<file path="config.mk">
export PLATFORM = asap7
export DESIGN_NAME = imem_boot_flat
export DESIGN_NICKNAME = d
export VERILOG_FILES = /design/src/rtl/imem_pkg.sv /design/src/rtl/imem_boot_if.sv /design/src/rtl/imem_boot_iram_core.sv /design/src/rtl/imem_boot.sv /design/src/flat_wrapper.sv
export SDC_FILE = /design/constraint.sdc
export NUM_CORES = 1
export LEC_CHECK = 0
export BUFFER_PORTS_ARGS = -buffer_cell BUFx2_ASAP7_75t_R
export CAP_MARGIN = 20
export CORE_MARGIN = 0.5
export CORE_UTILIZATION = 50
export CORNER = WC
export CTS_CLUSTER_SIZE = 24
export DETAILED_ROUTE_END_ITERATION = 7
export PLACE_DENSITY = 0.68
export SYNTH_ARGS = -nofsm -noshare
export SYNTH_HDL_FRONTEND = slang
export SYNTH_HIERARCHICAL = 1
export SYNTH_MINIMUM_KEEP_SIZE = 0
export SYNTH_SLANG_ARGS = --single-unit
</file>
<file path="constraint.sdc">
# times in ps, capacitances in fF
create_clock -name clock -period 1860 [get_ports clock]
set_input_delay 279 -clock clock [delete_from_list [all_inputs] [get_ports clock]]
set_output_delay 279 -clock clock [all_outputs]
set_load 5 [all_outputs]
</file>
<file path="src/rtl/imem_pkg.sv">
// Shared types and width helpers for the loadable instruction memory.
package imem_pkg;

  typedef enum logic [1:0] {
    CLEAR = 2'd0,
    LOAD  = 2'd1,
    RUN   = 2'd2
  } imem_state_t;

  localparam int WORD_W_DEF = 8;
  localparam int OP_W_DEF   = 3;
  localparam int ADDR_W     = WORD_W_DEF - OP_W_DEF;

  // Address bits left over once the opcode field is taken out of a word
  function automatic int addr_w(input int word_w, input int op_w);
    return word_w - op_w;
  endfunction

endpackage

</file>
<file path="src/rtl/imem_boot_if.sv">
// Load port and instruction-fetch port of imem_boot.
interface imem_boot_if
  import imem_pkg::*;
#(
  parameter int WORD_W = 8,
  parameter int OP_W   = 3
) ();
  localparam int AW = addr_w(WORD_W, OP_W);

  logic              ld_valid;
  logic              ld_ready;
  logic [WORD_W-1:0] ld_data;
  logic              ld_last;
  logic              reload;
  logic [AW-1:0]     Iaddress;
  logic [WORD_W-1:0] Idata;
  logic              Ivalid;
  logic              busy;
  logic [AW:0]       prog_len;

  modport master (
    output ld_valid, ld_data, ld_last, reload, Iaddress,
    input  ld_ready, Idata, Ivalid, busy, prog_len
  );

  modport slave (
    input  ld_valid, ld_data, ld_last, reload, Iaddress,
    output ld_ready, Idata, Ivalid, busy, prog_len
  );
endinterface

</file>
<file path="src/rtl/imem_boot_iram_core.sv">
// Single-port synchronous RAM with registered read data; storage is not reset.
module iram_core #(
  parameter int DEPTH  = 32,
  parameter int WORD_W = 8,
  parameter int AW     = 5
) (
  input  logic              clock,
  input  logic              we,
  input  logic [AW-1:0]     addr,
  input  logic [WORD_W-1:0] wdata,
  output logic [WORD_W-1:0] rdata
);
  logic [WORD_W-1:0] mem_r [DEPTH];

  // Write port and registered read port share one address
  always_ff @(posedge clock) begin
    if (we) begin
      mem_r[addr] <= wdata;
    end
    rdata <= mem_r[addr];
  end
endmodule

</file>
<file path="src/rtl/imem_boot.sv">
// Loadable instruction RAM: self-clears after reset, accepts a program over a
// valid/ready port, then serves registered instruction fetches until reload.
module imem_boot
  import imem_pkg::*;
#(
  parameter int WORD_W = 8,
  parameter int OP_W   = 3,
  parameter int DEPTH  = 2 ** (WORD_W - OP_W)
) (
  input logic        clock,
  input logic        n_reset,
  imem_boot_if.slave bus
);
  localparam int AW = addr_w(WORD_W, OP_W);
  localparam logic [AW:0] LAST_C  = (AW+1)'(DEPTH - 1);
  localparam logic [AW:0] DEPTH_C = (AW+1)'(DEPTH);
  localparam logic [AW:0] ONE_C   = (AW+1)'(1);
  localparam logic [AW:0] ZERO_C  = (AW+1)'(0);

  imem_state_t       state_r;
  logic [AW:0]       cnt_r;
  logic [AW:0]       ptr_r;
  logic [AW:0]       len_r;
  logic              ld_ready_r;
  logic              busy_r;
  logic              ivalid_r;
  logic              rd_en_r;
  logic              ld_hs_s;
  logic              in_range_s;
  logic              load_end_s;
  logic              ram_we_s;
  logic [AW-1:0]     ram_addr_s;
  logic [WORD_W-1:0] ram_wdata_s;
  logic [WORD_W-1:0] ram_rdata_s;

  assign ld_hs_s    = bus.ld_valid & ld_ready_r & (state_r == LOAD);
  assign in_range_s = ({1'b0, bus.Iaddress} < DEPTH_C);
  assign load_end_s = bus.ld_last | (ptr_r == LAST_C);

  // RAM port steering: clear counter, load pointer or fetch address by state
  always_comb begin
    ram_we_s    = 1'b0;
    ram_addr_s  = bus.Iaddress;
    ram_wdata_s = {WORD_W{1'b0}};
    case (state_r)
      CLEAR: begin
        ram_we_s   = 1'b1;
        ram_addr_s = cnt_r[AW-1:0];
      end
      LOAD: begin
        ram_we_s    = ld_hs_s;
        ram_addr_s  = ptr_r[AW-1:0];
        ram_wdata_s = bus.ld_data;
      end
      RUN:     ram_addr_s = bus.Iaddress;
      default: ram_we_s   = 1'b0;
    endcase
  end

  iram_core #(.DEPTH(DEPTH), .WORD_W(WORD_W), .AW(AW)) u_ram (
    .clock (clock),
    .we    (ram_we_s),
    .addr  (ram_addr_s),
    .wdata (ram_wdata_s),
    .rdata (ram_rdata_s)
  );

  // Sequencer: clear sweep, program load, fetch service, plus status registers
  always_ff @(posedge clock or negedge n_reset) begin
    if (!n_reset) begin
      state_r    <= CLEAR;
      cnt_r      <= ZERO_C;
      ptr_r      <= ZERO_C;
      len_r      <= ZERO_C;
      ld_ready_r <= 1'b0;
      busy_r     <= 1'b1;
      ivalid_r   <= 1'b0;
      rd_en_r    <= 1'b0;
    end else begin
      case (state_r)
        CLEAR: begin
          ivalid_r <= 1'b0;
          rd_en_r  <= 1'b0;
          if (cnt_r == LAST_C) begin
            state_r    <= LOAD;
            cnt_r      <= ZERO_C;
            ptr_r      <= ZERO_C;
            len_r      <= ZERO_C;
            ld_ready_r <= 1'b1;
          end else begin
            cnt_r <= cnt_r + ONE_C;
          end
        end
        LOAD: begin
          if (ld_hs_s) begin
            ptr_r <= ptr_r + ONE_C;
            len_r <= len_r + ONE_C;
            // the word that fills the last slot ends the load even without ld_last
            if (load_end_s) begin
              state_r    <= RUN;
              ld_ready_r <= 1'b0;
              busy_r     <= 1'b0;
            end
          end
        end
        RUN: begin
          if (bus.reload) begin
            state_r  <= CLEAR;
            cnt_r    <= ZERO_C;
            busy_r   <= 1'b1;
            ivalid_r <= 1'b0;
            rd_en_r  <= 1'b0;
          end else begin
            ivalid_r <= 1'b1;
            rd_en_r  <= in_range_s;
          end
        end
        default: begin
          state_r    <= CLEAR;
          cnt_r      <= ZERO_C;
          ld_ready_r <= 1'b0;
          busy_r     <= 1'b1;
          ivalid_r   <= 1'b0;
          rd_en_r    <= 1'b0;
        end
      endcase
    end
  end

  assign bus.ld_ready = ld_ready_r;
  assign bus.busy     = busy_r;
  assign bus.Ivalid   = ivalid_r;
  assign bus.prog_len = len_r;
  // out-of-range or stale reads are forced to zero
  assign bus.Idata    = rd_en_r ? ram_rdata_s : {WORD_W{1'b0}};
endmodule

</file>
<file path="src/flat_wrapper.sv">
// flat-port wrapper written by rule: the top's interface ports become plain ports
module imem_boot_flat import imem_pkg::*;
#(
  parameter int WORD_W = 8,
  parameter int OP_W   = 3,
  parameter int DEPTH  = 2 ** (WORD_W - OP_W)
)
  (clock, n_reset, bus_ld_valid, bus_ld_data, bus_ld_last, bus_reload, bus_Iaddress, bus_ld_ready, bus_Idata, bus_Ivalid, bus_busy, bus_prog_len);
  imem_boot_if #(.WORD_W(WORD_W), .OP_W(OP_W)) bus_i ();
  input logic clock;
  input logic n_reset;
  input wire logic [$bits(bus_i.ld_valid)-1:0] bus_ld_valid;
  input wire logic [$bits(bus_i.ld_data)-1:0] bus_ld_data;
  input wire logic [$bits(bus_i.ld_last)-1:0] bus_ld_last;
  input wire logic [$bits(bus_i.reload)-1:0] bus_reload;
  input wire logic [$bits(bus_i.Iaddress)-1:0] bus_Iaddress;
  output wire logic [$bits(bus_i.ld_ready)-1:0] bus_ld_ready;
  output wire logic [$bits(bus_i.Idata)-1:0] bus_Idata;
  output wire logic [$bits(bus_i.Ivalid)-1:0] bus_Ivalid;
  output wire logic [$bits(bus_i.busy)-1:0] bus_busy;
  output wire logic [$bits(bus_i.prog_len)-1:0] bus_prog_len;
  assign bus_i.ld_valid = bus_ld_valid;
  assign bus_i.ld_data = bus_ld_data;
  assign bus_i.ld_last = bus_ld_last;
  assign bus_i.reload = bus_reload;
  assign bus_i.Iaddress = bus_Iaddress;
  assign bus_ld_ready = bus_i.ld_ready;
  assign bus_Idata = bus_i.Idata;
  assign bus_Ivalid = bus_i.Ivalid;
  assign bus_busy = bus_i.busy;
  assign bus_prog_len = bus_i.prog_len;
  imem_boot #(.WORD_W(WORD_W), .OP_W(OP_W), .DEPTH(DEPTH)) u_core (.clock(clock), .n_reset(n_reset), .bus(bus_i));
endmodule
</file>
==> impl_metrics.tcl, run 1 <==
set metrics [dict create \
    status "finished clean" \
    cts_root_buf "BUFx4" \
    holdPathEnd "u_core/rd_en_r$_DFFE_PN0N_" \
    r2r-start "u_core/state_r[0]$_DFFE_PN0P_" \
    critical_path_required_ps 1985 \
    post_cts.repair.setup_buffers 0 \
    rr_endpoint "u_core/u_ram/rdata[3]$_DFF_P_" \
    register_area_um2 85.7 \
    finalSetupTns_ps 0 \
    ant_nets 0 \
    ios 35 \
    overflow 0 \
    drt-m2-wl_um 1770 \
    cts_tree "built" \
    portBuffers 34 \
    nFillCells 2038 \
    worst_pin_slew_ps 260 \
    holdCritStartpoint "u_core/rd_en_r$_DFFE_PN0N_" \
    globalplace.congestion 0.601 \
    synth_ff_type "DFFHQNx1" \
    routedWlPerCell_um 2.56 \
    synth_area_um2 198 \
    synth_cell_type_count 32 \
    routed_wl_um 4320 \
    path_clk_slew_ps 23 \
    track_usage 0.118 \
    m4WireLength_um 414 \
    rows 73 \
    die_area_um2 438 \
    crit_type "reg -> reg" \
    p_leak_nw 2280 \
    final_layout_size_suffix_gt1_frac 0.266 \
    first_iter_violations 269 \
    critical_path_arrival_ps 1068 \
    cts_resized 0 \
    multiInputGateArea_um2 96.1 \
    dieWidth_um 20.9 \
    synthSimpleGateAreaFrac 0.249 \
    core-area_um2 392 \
    hold_class "reg -> reg" \
    wl_m3_um 2060 \
    drv_slew 0 \
    r2r_cells 10 \
    cts_buffer_depth 3 \
    worstPathMaxFanout 52 \
    synth_seq_cells 287 \
    synth-adder-area-share 0 \
    grt_pass1_vias 11461 \
    post-route-min-period_ps 943 \
    ys_warn_count 34 \
    ff2ff_setup_slack_ps 917 \
    dp.cells 1627 \
    dieHeight_um 20.9 \
    relSlewSlack 0.189 \
    hold_depth 1 \
    syn_area_per_cell_um2 0.129 \
    final_cells 1691 \
    worst_setup_path_start_kind "register" \
    routed.top_layer "M5" \
    nNetsFinal 1538 \
    drt_pass1_iterations 4 \
    period_share 0.507 \
    via_per_inst 7.95 \
    antennaDiodeCount 0 \
    cts.sinks 287 \
    synth_compound_area_frac 0.236 \
    clock_latency_ps 140 \
    rsz0062_at_grt "false" \
    htreeDepth 2 \
    p_per_area_nw_per_um2 4130 \
    hpwlAfterDp_um 2830 \
    vias 13436 \
    finalSetupViolCount 0 \
    vdd_ir_drop_max_mv 1.55 \
    grt_max_degree 96 \
    endpoint_kind "register" \
    synthCells 1534 \
    ys_seq_area_frac 0.432 \
    clock.fmax_mhz 1060 \
    grt_pass1_wl_um 6480 \
    start_util 0.507 \
    hold_violations 0 \
    synthArstFlopShare 0.0801 \
    drc 0 \
    fin_skew_ps 10.8 \
    cts_buffers 37 \
    cap_violations 0 \
    synth_xor_xnor_area_share 0 \
    synth_comb_area_leader "simple AND/OR/NAND/NOR gates" \
    ctsHoldBuffers 0 \
    areaGrowthSynthToFinish_pct 3.07 \
]
## worst max-delay path by stage
stage	start	slack (ps)	end
6_report	u_core/state_r[0]$_DFFE_PN0P_	917	u_core/u_ram/rdata[3]$_DFF_P_
5_1_grt	u_core/state_r[0]$_DFFE_PN0P_	894	u_core/u_ram/rdata[2]$_DFF_P_
4_1_cts	u_core/state_r[0]$_DFFE_PN0P_	940	u_core/u_ram/rdata[2]$_DFF_P_
3_5_place_dp	u_core/state_r[0]$_DFFE_PN0P_	948	u_core/u_ram/rdata[2]$_DFF_P_
3_3_place_gp	bus_Iaddress[1]	955	u_core/u_ram/rdata[2]$_DFF_P_
2_1_floorplan	bus_ld_valid	1200	u_core/u_ram/mem_r[18][5]$_DFFE_PP_
## synthesized netlist by cell type, types with 16 or more instances
cell type | instances | area share
BUFx3 | 36 | 0.016
AO32x1 | 31 | 0.018
NOR2x1 | 90 | 0.040
DFFASRHQNx1 | 23 | 0.044
OA21x2 | 175 | 0.090
NAND2x1 | 308 | 0.14
AND3x1 | 48 | 0.021
OAI21x1 | 30 | 0.018
OA211x2 | 72 | 0.042
BUFx2 | 66 | 0.024
OR5x1 | 17 | 0.010
AO21x1 | 138 | 0.061
INVx1 | 111 | 0.024
OR3x1 | 24 | 0.011
DFFHQNx1 | 264 | 0.39
OR2x2 | 25 | 0.011
AND2x2 | 16 | 0.0071
## final cells by class
class / count / share of cell area
Timing Repair Buffer: 50 / 0.0182
Inverter: 113 / 0.0245
Tie cell: 23 / 0.00492
Clock buffer: 61 / 0.0418
Clock inverter: 3 / 0.00107
Sequential cell: 287 / 0.419
Tap cell: 146 / 0.0208
Multi-Input combinational cell: 1008 / 0.470
## routing by layer
metal  global-route usage  vias to the layer above
M1                      -                     5108
M2                  0.303                     7473
M3                  0.231                      769
M4                 0.0249                       86
M5                 0.0171                        0
M6                      0                        0
M7                      0                        -
## layout by cell type (no fill, tap or decap), drive strengths merged
cell type	count
OA31	1
NAND2	308
DFFASRHQN	23
NOR2	91
AOI21	1
OAI21	30
AO22	3
AND2	17
AO221	1
TIEHI	23
OR4	14
AND4	9
AND3	48
AO33	3
INV	116
BUF	111
OR2	25
AO32	31
OA21	175
AO21	138
DFFHQN	264
OR3	24
OA211	72
OR5	17
## worst max-delay path, cell delays in order (launching register included)
cell and delay [ps]:
DFFASRHQNx1 153, INVx1 76, NAND2x1 21, OA211x2 56, AO21x2 94, INVx5 105, BUFx2 151, OAI21x1 33
AO32x1 53, OR5x1 83, OR5x1 65
## sequential cells by signal (all words and copies together) (netlist names)
signal	count
u_core/rd_en_r	1
u_core/state_r	2
u_core/cnt_r	6
u_core/bus.ld_ready	1
u_core/bus.busy	1
u_core/u_ram/mem_r	256
u_core/u_ram/rdata	8
u_core/ptr_r	6
u_core/bus.prog_len	6
## metrics by stage
stage	util	area [um2]	hold slack, ps	total power, mW	setup WS [ps]
after floorplan	-	199	80.4	0.704	1200
after global placement	0.500	196	84.4	0.724	955
after detailed placement	0.500	196	87.5	0.726	948
after CTS	0.522	205	87.5	0.842	940
after global routing	0.522	205	91.1	0.872	894
final	0.522	205	87.8	0.844	917
## kinds of logic after synthesis
logic type             after synthesis
DFF                                287
other                                1
AOI/OAI and AO/OA                  455
and+or+nand+nor                    553
buffers and inverters              238
## where the power goes
group,internal (mW),leakage (nW),switching (mW)
clock,0.0652,155,0.0515
combinational,0.188,1250,0.221
sequential,0.266,875,0.0492
Note: power is estimated with default switching activity, not from simulation.
==> inputs of run 2 (changes only) <==
==> constraint.sdc (replaced) <==
# times in ps, capacitances in fF
create_clock -name clock -period 908 [get_ports clock]
set_input_delay 136.2 -clock clock [delete_from_list [all_inputs] [get_ports clock]]
set_output_delay 136.2 -clock clock [all_outputs]
set_load 5 [all_outputs]
==> run 2 against run 1 <==
  * Register-to-register slack worse by 810 ps
  * Global-route usage is 0.48 points lower
  * Hold slack worse by 67 ps
  * Critical path type unchanged
  * Largest power group unchanged
  * Critical endpoint is now u_core/u_ram/mem_r[15][0]$_DFFE_PP_
==> impl_metrics.tcl, run 2 (synthesized netlist as in run 1, its figures left out) <==
set metrics [dict create \
    status "finished clean" \
    track_usage 0.113 \
    crit_family "simple AND/OR/NAND/NOR gates" \
    path_clk_slew_ps 22 \
    routed_wl_um 4120 \
    die_area_um2 438 \
    via_per_inst 7.85 \
    top_usage_layer "M2" \
    dieHeight_um 20.9 \
    r2r_cells 8 \
    crit_cells 8 \
    path_buf_inv 2 \
    endpoint_kind "register" \
    critical_path_required_ps 1034 \
    cts_buffer_depth 3 \
    m4WireLength_um 385 \
    p_int_mw 1.08 \
    clkPwrFrac 0.140 \
    hold_class "in -> async" \
    vdd_ir_drop_max_mv 4.39 \
    largest_reg_flops 256 \
    globalplace.congestion 0.569 \
    layout_commonest_cell "NAND2x1" \
    fin_skew_ps 10.3 \
    cap_violations 0 \
    rr_endpoint "u_core/u_ram/mem_r[15][0]$_DFFE_PP_" \
    drt_pass1_iterations 4 \
    crit_path_max_incr_delay_ps 157 \
    crit_type "reg -> reg" \
    start_util 0.507 \
    drv_slew 0 \
    areaGrowthSynthToFinish_pct 3.53 \
    final_layout_size_suffix_gt1_frac 0.269 \
    layout_common_cells "NAND2x1, DFFHQNx1, OA21x2" \
    nNetsFinal 1543 \
    combPwrFrac 0.489 \
    r2r-start "u_core/state_r[0]$_DFFE_PN0P_" \
    ant_nets 0 \
    seqPwrFrac 0.371 \
    ios 35 \
    cts.sinks 287 \
    post_cts.repair.setup_buffers 0 \
    gr-usage-m3 0.224 \
    htreeDepth 2 \
    power.switching_mw 0.657 \
    hold_violations 0 \
    hpwlAfterDp_um 2700 \
    relSlewSlack 0.0288 \
    portBuffers 34 \
    rsz0062_at_grt "false" \
    slowest_stage "AND4x1" \
    drt-m2-wl_um 1700 \
    ctsHoldBuffers 0 \
    antennaDiodeCount 0 \
    worst_setup_path_start_kind "register" \
    rows 73 \
    wl_m3_um 1970 \
    period_share 0.878 \
    drc 0 \
    worstPathCellList "INVx1, OA211x2, AO21x2, BUFx6f, AND3x1, AND4x1, NOR2x1, AO21x1" \
    worstPathMaxFanout 89 \
    worst_pin_slew_ps 311 \
    top_register "u_core/u_ram/mem_r" \
    grt_pass1_vias 11557 \
    routedWlPerCell_um 2.43 \
    cts_resized 0 \
    p_sw_frac 0.379 \
    ff2ff_setup_slack_ps 110 \
    first_iter_violations 249 \
    cts_buffers 38 \
    p_per_area_nw_per_um2 8440 \
    cts_root_buf "BUFx4" \
    p_leak_nw 2300 \
    top_regs "u_core/u_ram/mem_r (256), u_core/u_ram/rdata (8)" \
    finalSetupTns_ps 0 \
    finalSetupViolCount 0 \
    critical_path_arrival_ps 923 \
    dieWidth_um 20.9 \
    grt_max_degree 98 \
    clock.fmax_mhz 1250 \
    clock_latency_ps 139 \
    grt_pass1_wl_um 6280 \
    use_m4 0.0242 \
    vias 13321 \
    cts_tree "built" \
    overflow 0 \
    grtUsagem2 0.287 \
    core-area_um2 392 \
    worst_hold_slack_ps 20.9 \
    post-route-min-period_ps 798 \
]
-- run 2: changes by cell type in the layout (fill, tap and decap cells not counted) --
cell and change:
BUFx10 +2, BUFx2 +6, BUFx6f +2, CKINVDCx5p33 +1, INVx3 -1, BUFx4f -4
-- run 2: power groups by stage --
stage          Combinational [mW]  Clock, mW  Sequential [mW]
2_1_floorplan               0.799          0            0.641
3_3_place_gp                0.835          0            0.653
3_5_place_dp                0.836          0            0.653
4_1_cts                     0.840      0.246            0.644
5_1_grt                     0.886      0.257            0.651
6_report                    0.847      0.243            0.644
-- run 2: worst reg2reg max path: stages (launching register included) --
cell	delay, ps
DFFASRHQNx1	92
INVx1	91
OA211x2	71
AO21x2	41
BUFx6f	87
AND3x1	155
AND4x1	158
NOR2x1	49
AO21x1	41
-- run 2: layout make-up --
class                      instances  area [um2]
tap                              146        4.26
timing repair buffer              54        4.17
clock inverter                     3       0.467
tie                               23        1.01
multi-input combinational       1008        96.1
clock buffer                      63        8.78
sequential                       287        85.7
inverter                         113        5.02
fill                            2002         186
-- run 2: how the worst max path moves through the flow --
stage,from,to
after global placement,u_core/state_r[0]$_DFFE_PN0P_,u_core/u_ram/mem_r[15][2]$_DFFE_PP_
after floorplan,u_core/state_r[0]$_DFFE_PN0P_,u_core/u_ram/mem_r[18][5]$_DFFE_PP_
final,u_core/state_r[0]$_DFFE_PN0P_,u_core/u_ram/mem_r[15][0]$_DFFE_PP_
after detailed placement,u_core/state_r[0]$_DFFE_PN0P_,u_core/u_ram/mem_r[15][2]$_DFFE_PP_
after global routing,u_core/state_r[0]$_DFFE_PN0P_,u_core/u_ram/mem_r[15][6]$_DFFE_PP_
after CTS,u_core/state_r[0]$_DFFE_PN0P_,u_core/u_ram/mem_r[15][0]$_DFFE_PP_
-- run 2: routing by layer --
layer	share of wire	vias to the layer above
M6	0	0
M7	0	-
M3	0.48	682
M5	0.017	0
M2	0.41	7437
M1	-	5119
M4	0.093	83
-- run 2: metrics by stage --
stage           util  total power [mW]  cells  setup WS [ps]  cell area [um2]
2_1_floorplan      -              1.44   1556            253              199
3_3_place_gp   0.501              1.49   1631            109              196
3_5_place_dp   0.501              1.49   1631           97.2              196
4_1_cts        0.525              1.73   1697           91.6              205
5_1_grt        0.525              1.79   1697           68.3              205
6_report       0.525              1.73   1697            110              205
==> inputs of run 3 (changes only) <==
--- a/config.mk
+++ b/config.mk
@@ -12,6 +12,7 @@
 export CORNER = WC
 export CTS_CLUSTER_SIZE = 24
 export DETAILED_ROUTE_END_ITERATION = 7
+export MAX_ROUTING_LAYER = M5
 export PLACE_DENSITY = 0.68
 export SYNTH_ARGS = -nofsm -noshare
 export SYNTH_HDL_FRONTEND = slang
==> run 3 against run 2 <==
  * Setup slack lost 32 ps
  * First-iteration DRC count grew 30%
  * Total power shrank 0.68%
  * Routed wire length grew 0.53%
  * Core utilization down 0.23 points
  * Flip-flop and latch count unchanged
  * Critical path type unchanged
  * Critical endpoint is now u_core/u_ram/mem_r[15][3]$_DFFE_PP_
==> impl_metrics.tcl, run 3 (synthesized netlist as in run 1, its figures left out) <==
set metrics [dict create \
    path_clk_slew_ps 23 \
    final_cells 1693 \
    start_util 0.507 \
    layout_common_cells "NAND2x1, DFFHQNx1, OA21x2" \
    grt_pass1_vias 11518 \
    drv_slew 0 \
    nFillCells 2047 \
    period_share 0.914 \
    htreeDepth 2 \
    p_sw_frac 0.382 \
    seqPwrFrac 0.373 \
    core-area_um2 392 \
    fin_util 0.522 \
    ios 35 \
    grt_max_degree 98 \
    cts.sinks 287 \
    top_regs "u_core/u_ram/mem_r (256), u_core/u_ram/rdata (8)" \
    overflow 0 \
    finalSetupViolCount 0 \
    top_register "u_core/u_ram/mem_r" \
    clock.fmax_mhz 1210 \
    worstPathMaxFanout 89 \
    clock_latency_ps 138 \
    hpwlAfterDp_um 2720 \
    globalplace.congestion 0.617 \
    drt_pass1_iterations 4 \
    cts_root_buf "BUFx4" \
    via_per_inst 7.83 \
    hold_class "in -> async" \
    worst_setup_path_start_kind "register" \
    place_ws_ps 108 \
    layout_commonest_cell "NAND2x1" \
    worst_pin_slew_ps 266 \
    vias 13254 \
    rsz0062_at_grt "false" \
    hold_violations 0 \
    cts_tree "built" \
    ant_nets 0 \
    finalSetupTns_ps 0 \
    clkPwrFrac 0.133 \
    multiInputGateArea_um2 96.1 \
    worst_slack_ps 78.4 \
    status "finished clean" \
    rr_endpoint "u_core/u_ram/mem_r[15][3]$_DFFE_PP_" \
    rows 73 \
    critical_path_arrival_ps 954 \
    p_int_mw 1.06 \
    grt_pass1_wl_um 6340 \
    dieHeight_um 20.9 \
    areaGrowthSynthToFinish_pct 3.08 \
    cts_buffer_depth 3 \
    dieWidth_um 20.9 \
    power.switching_mw 0.658 \
    routedWlPerCell_um 2.45 \
    drc 0 \
    relSlewSlack 0.169 \
    endpoint_kind "register" \
    ff2ff_setup_slack_ps 78 \
    dp.cells 1631 \
    antennaDiodeCount 0 \
    r2r_cells 8 \
    largest_reg_flops 256 \
    first_iter_violations 323 \
    track_usage 0.148 \
    portBuffers 34 \
    register_area_um2 85.7 \
    nNetsFinal 1542 \
    post-route-min-period_ps 830 \
    fin_skew_ps 11.1 \
    combPwrFrac 0.493 \
    cts_buffers 37 \
    crit_type "reg -> reg" \
    design_area_um2 205 \
    ctsHoldBuffers 0 \
    cap_violations 0 \
    critical_path_required_ps 1032 \
    r2r-start "u_core/state_r[0]$_DFFE_PN0P_" \
    routed_wl_um 4140 \
    p_leak_nw 2280 \
    final_layout_size_suffix_gt1_frac 0.267 \
    vdd_ir_drop_max_mv 6.46 \
    die_area_um2 438 \
    postPlaceCellArea_um2 196 \
    post_cts.repair.setup_buffers 0 \
    p_per_area_nw_per_um2 8420 \
    cts_resized 0 \
]
-- run 3: cell count changes in the layout (fill, tap and decap cells not counted) --
cell          delta
BUFx2            +2
CKINVDCx5p33     -1
BUFx10           -2
BUFx4f           -3
BUFx5            +1
BUFx3            -1
-- run 3: critical path: stages (launching register included) --
cell and delay [ps]:
DFFASRHQNx1 94, INVx1 91, OA211x2 70, AO21x2 41, BUFx6f 98, AND3x1 148, AND4x1 159, NOR2x1 44
AO21x1 40
-- run 3: worst max-delay path by stage --
stage	from	end	slack (ps)	cells past startpoint
after floorplan	u_core/state_r[0]$_DFFE_PN0P_	u_core/u_ram/mem_r[18][5]$_DFFE_PP_	253	12
after global placement	u_core/state_r[0]$_DFFE_PN0P_	u_core/u_ram/mem_r[15][2]$_DFFE_PP_	107	7
after detailed placement	u_core/state_r[0]$_DFFE_PN0P_	u_core/u_ram/mem_r[15][2]$_DFFE_PP_	108	7
after CTS	u_core/state_r[0]$_DFFE_PN0P_	u_core/u_ram/mem_r[15][7]$_DFFE_PP_	101	8
after global routing	u_core/state_r[0]$_DFFE_PN0P_	u_core/u_ram/mem_r[15][3]$_DFFE_PP_	55	8
final	u_core/state_r[0]$_DFFE_PN0P_	u_core/u_ram/mem_r[15][3]$_DFFE_PP_	78	8
-- run 3: routing by layer --
metal | wire [um] | GRT usage | vias to the layer above | part of all wire
M7 | 0 | - | - | 0
M6 | 0 | - | 0 | 0
M5 | 64 | 0.0159 | 0 | 0.015
M4 | 328 | 0.0220 | 78 | 0.079
M3 | 1990 | 0.224 | 640 | 0.48
M2 | 1760 | 0.294 | 7422 | 0.42
M1 | - | - | 5114 | -
-- run 3: power groups by stage --
stage	Sequential [mW]	Clock (mW)	Combinational, mW
3_5_place_dp	0.652	0	0.839
6_report	0.643	0.230	0.850
2_1_floorplan	0.641	0	0.799
3_3_place_gp	0.653	0	0.834
5_1_grt	0.652	0.242	0.886
4_1_cts	0.643	0.231	0.842
-- run 3: metrics by stage --
stage | power [mW] | hold WS, ps
after floorplan | 1.44 | 80.4
after global placement | 1.49 | 84.9
after detailed placement | 1.49 | 88.1
after CTS | 1.72 | 21.5
after global routing | 1.78 | 16.6
final | 1.72 | 22.3
-- run 3: area by class of cell --
class,count,share of cell area
multi-input cells,1008,0.470
well taps,146,0.0208
clock inverters,2,0.000713
clock buffers,60,0.0399
flip-flops and latches,287,0.419
inverters,113,0.0245
repair buffers,54,0.0205
tie cells,23,0.00492
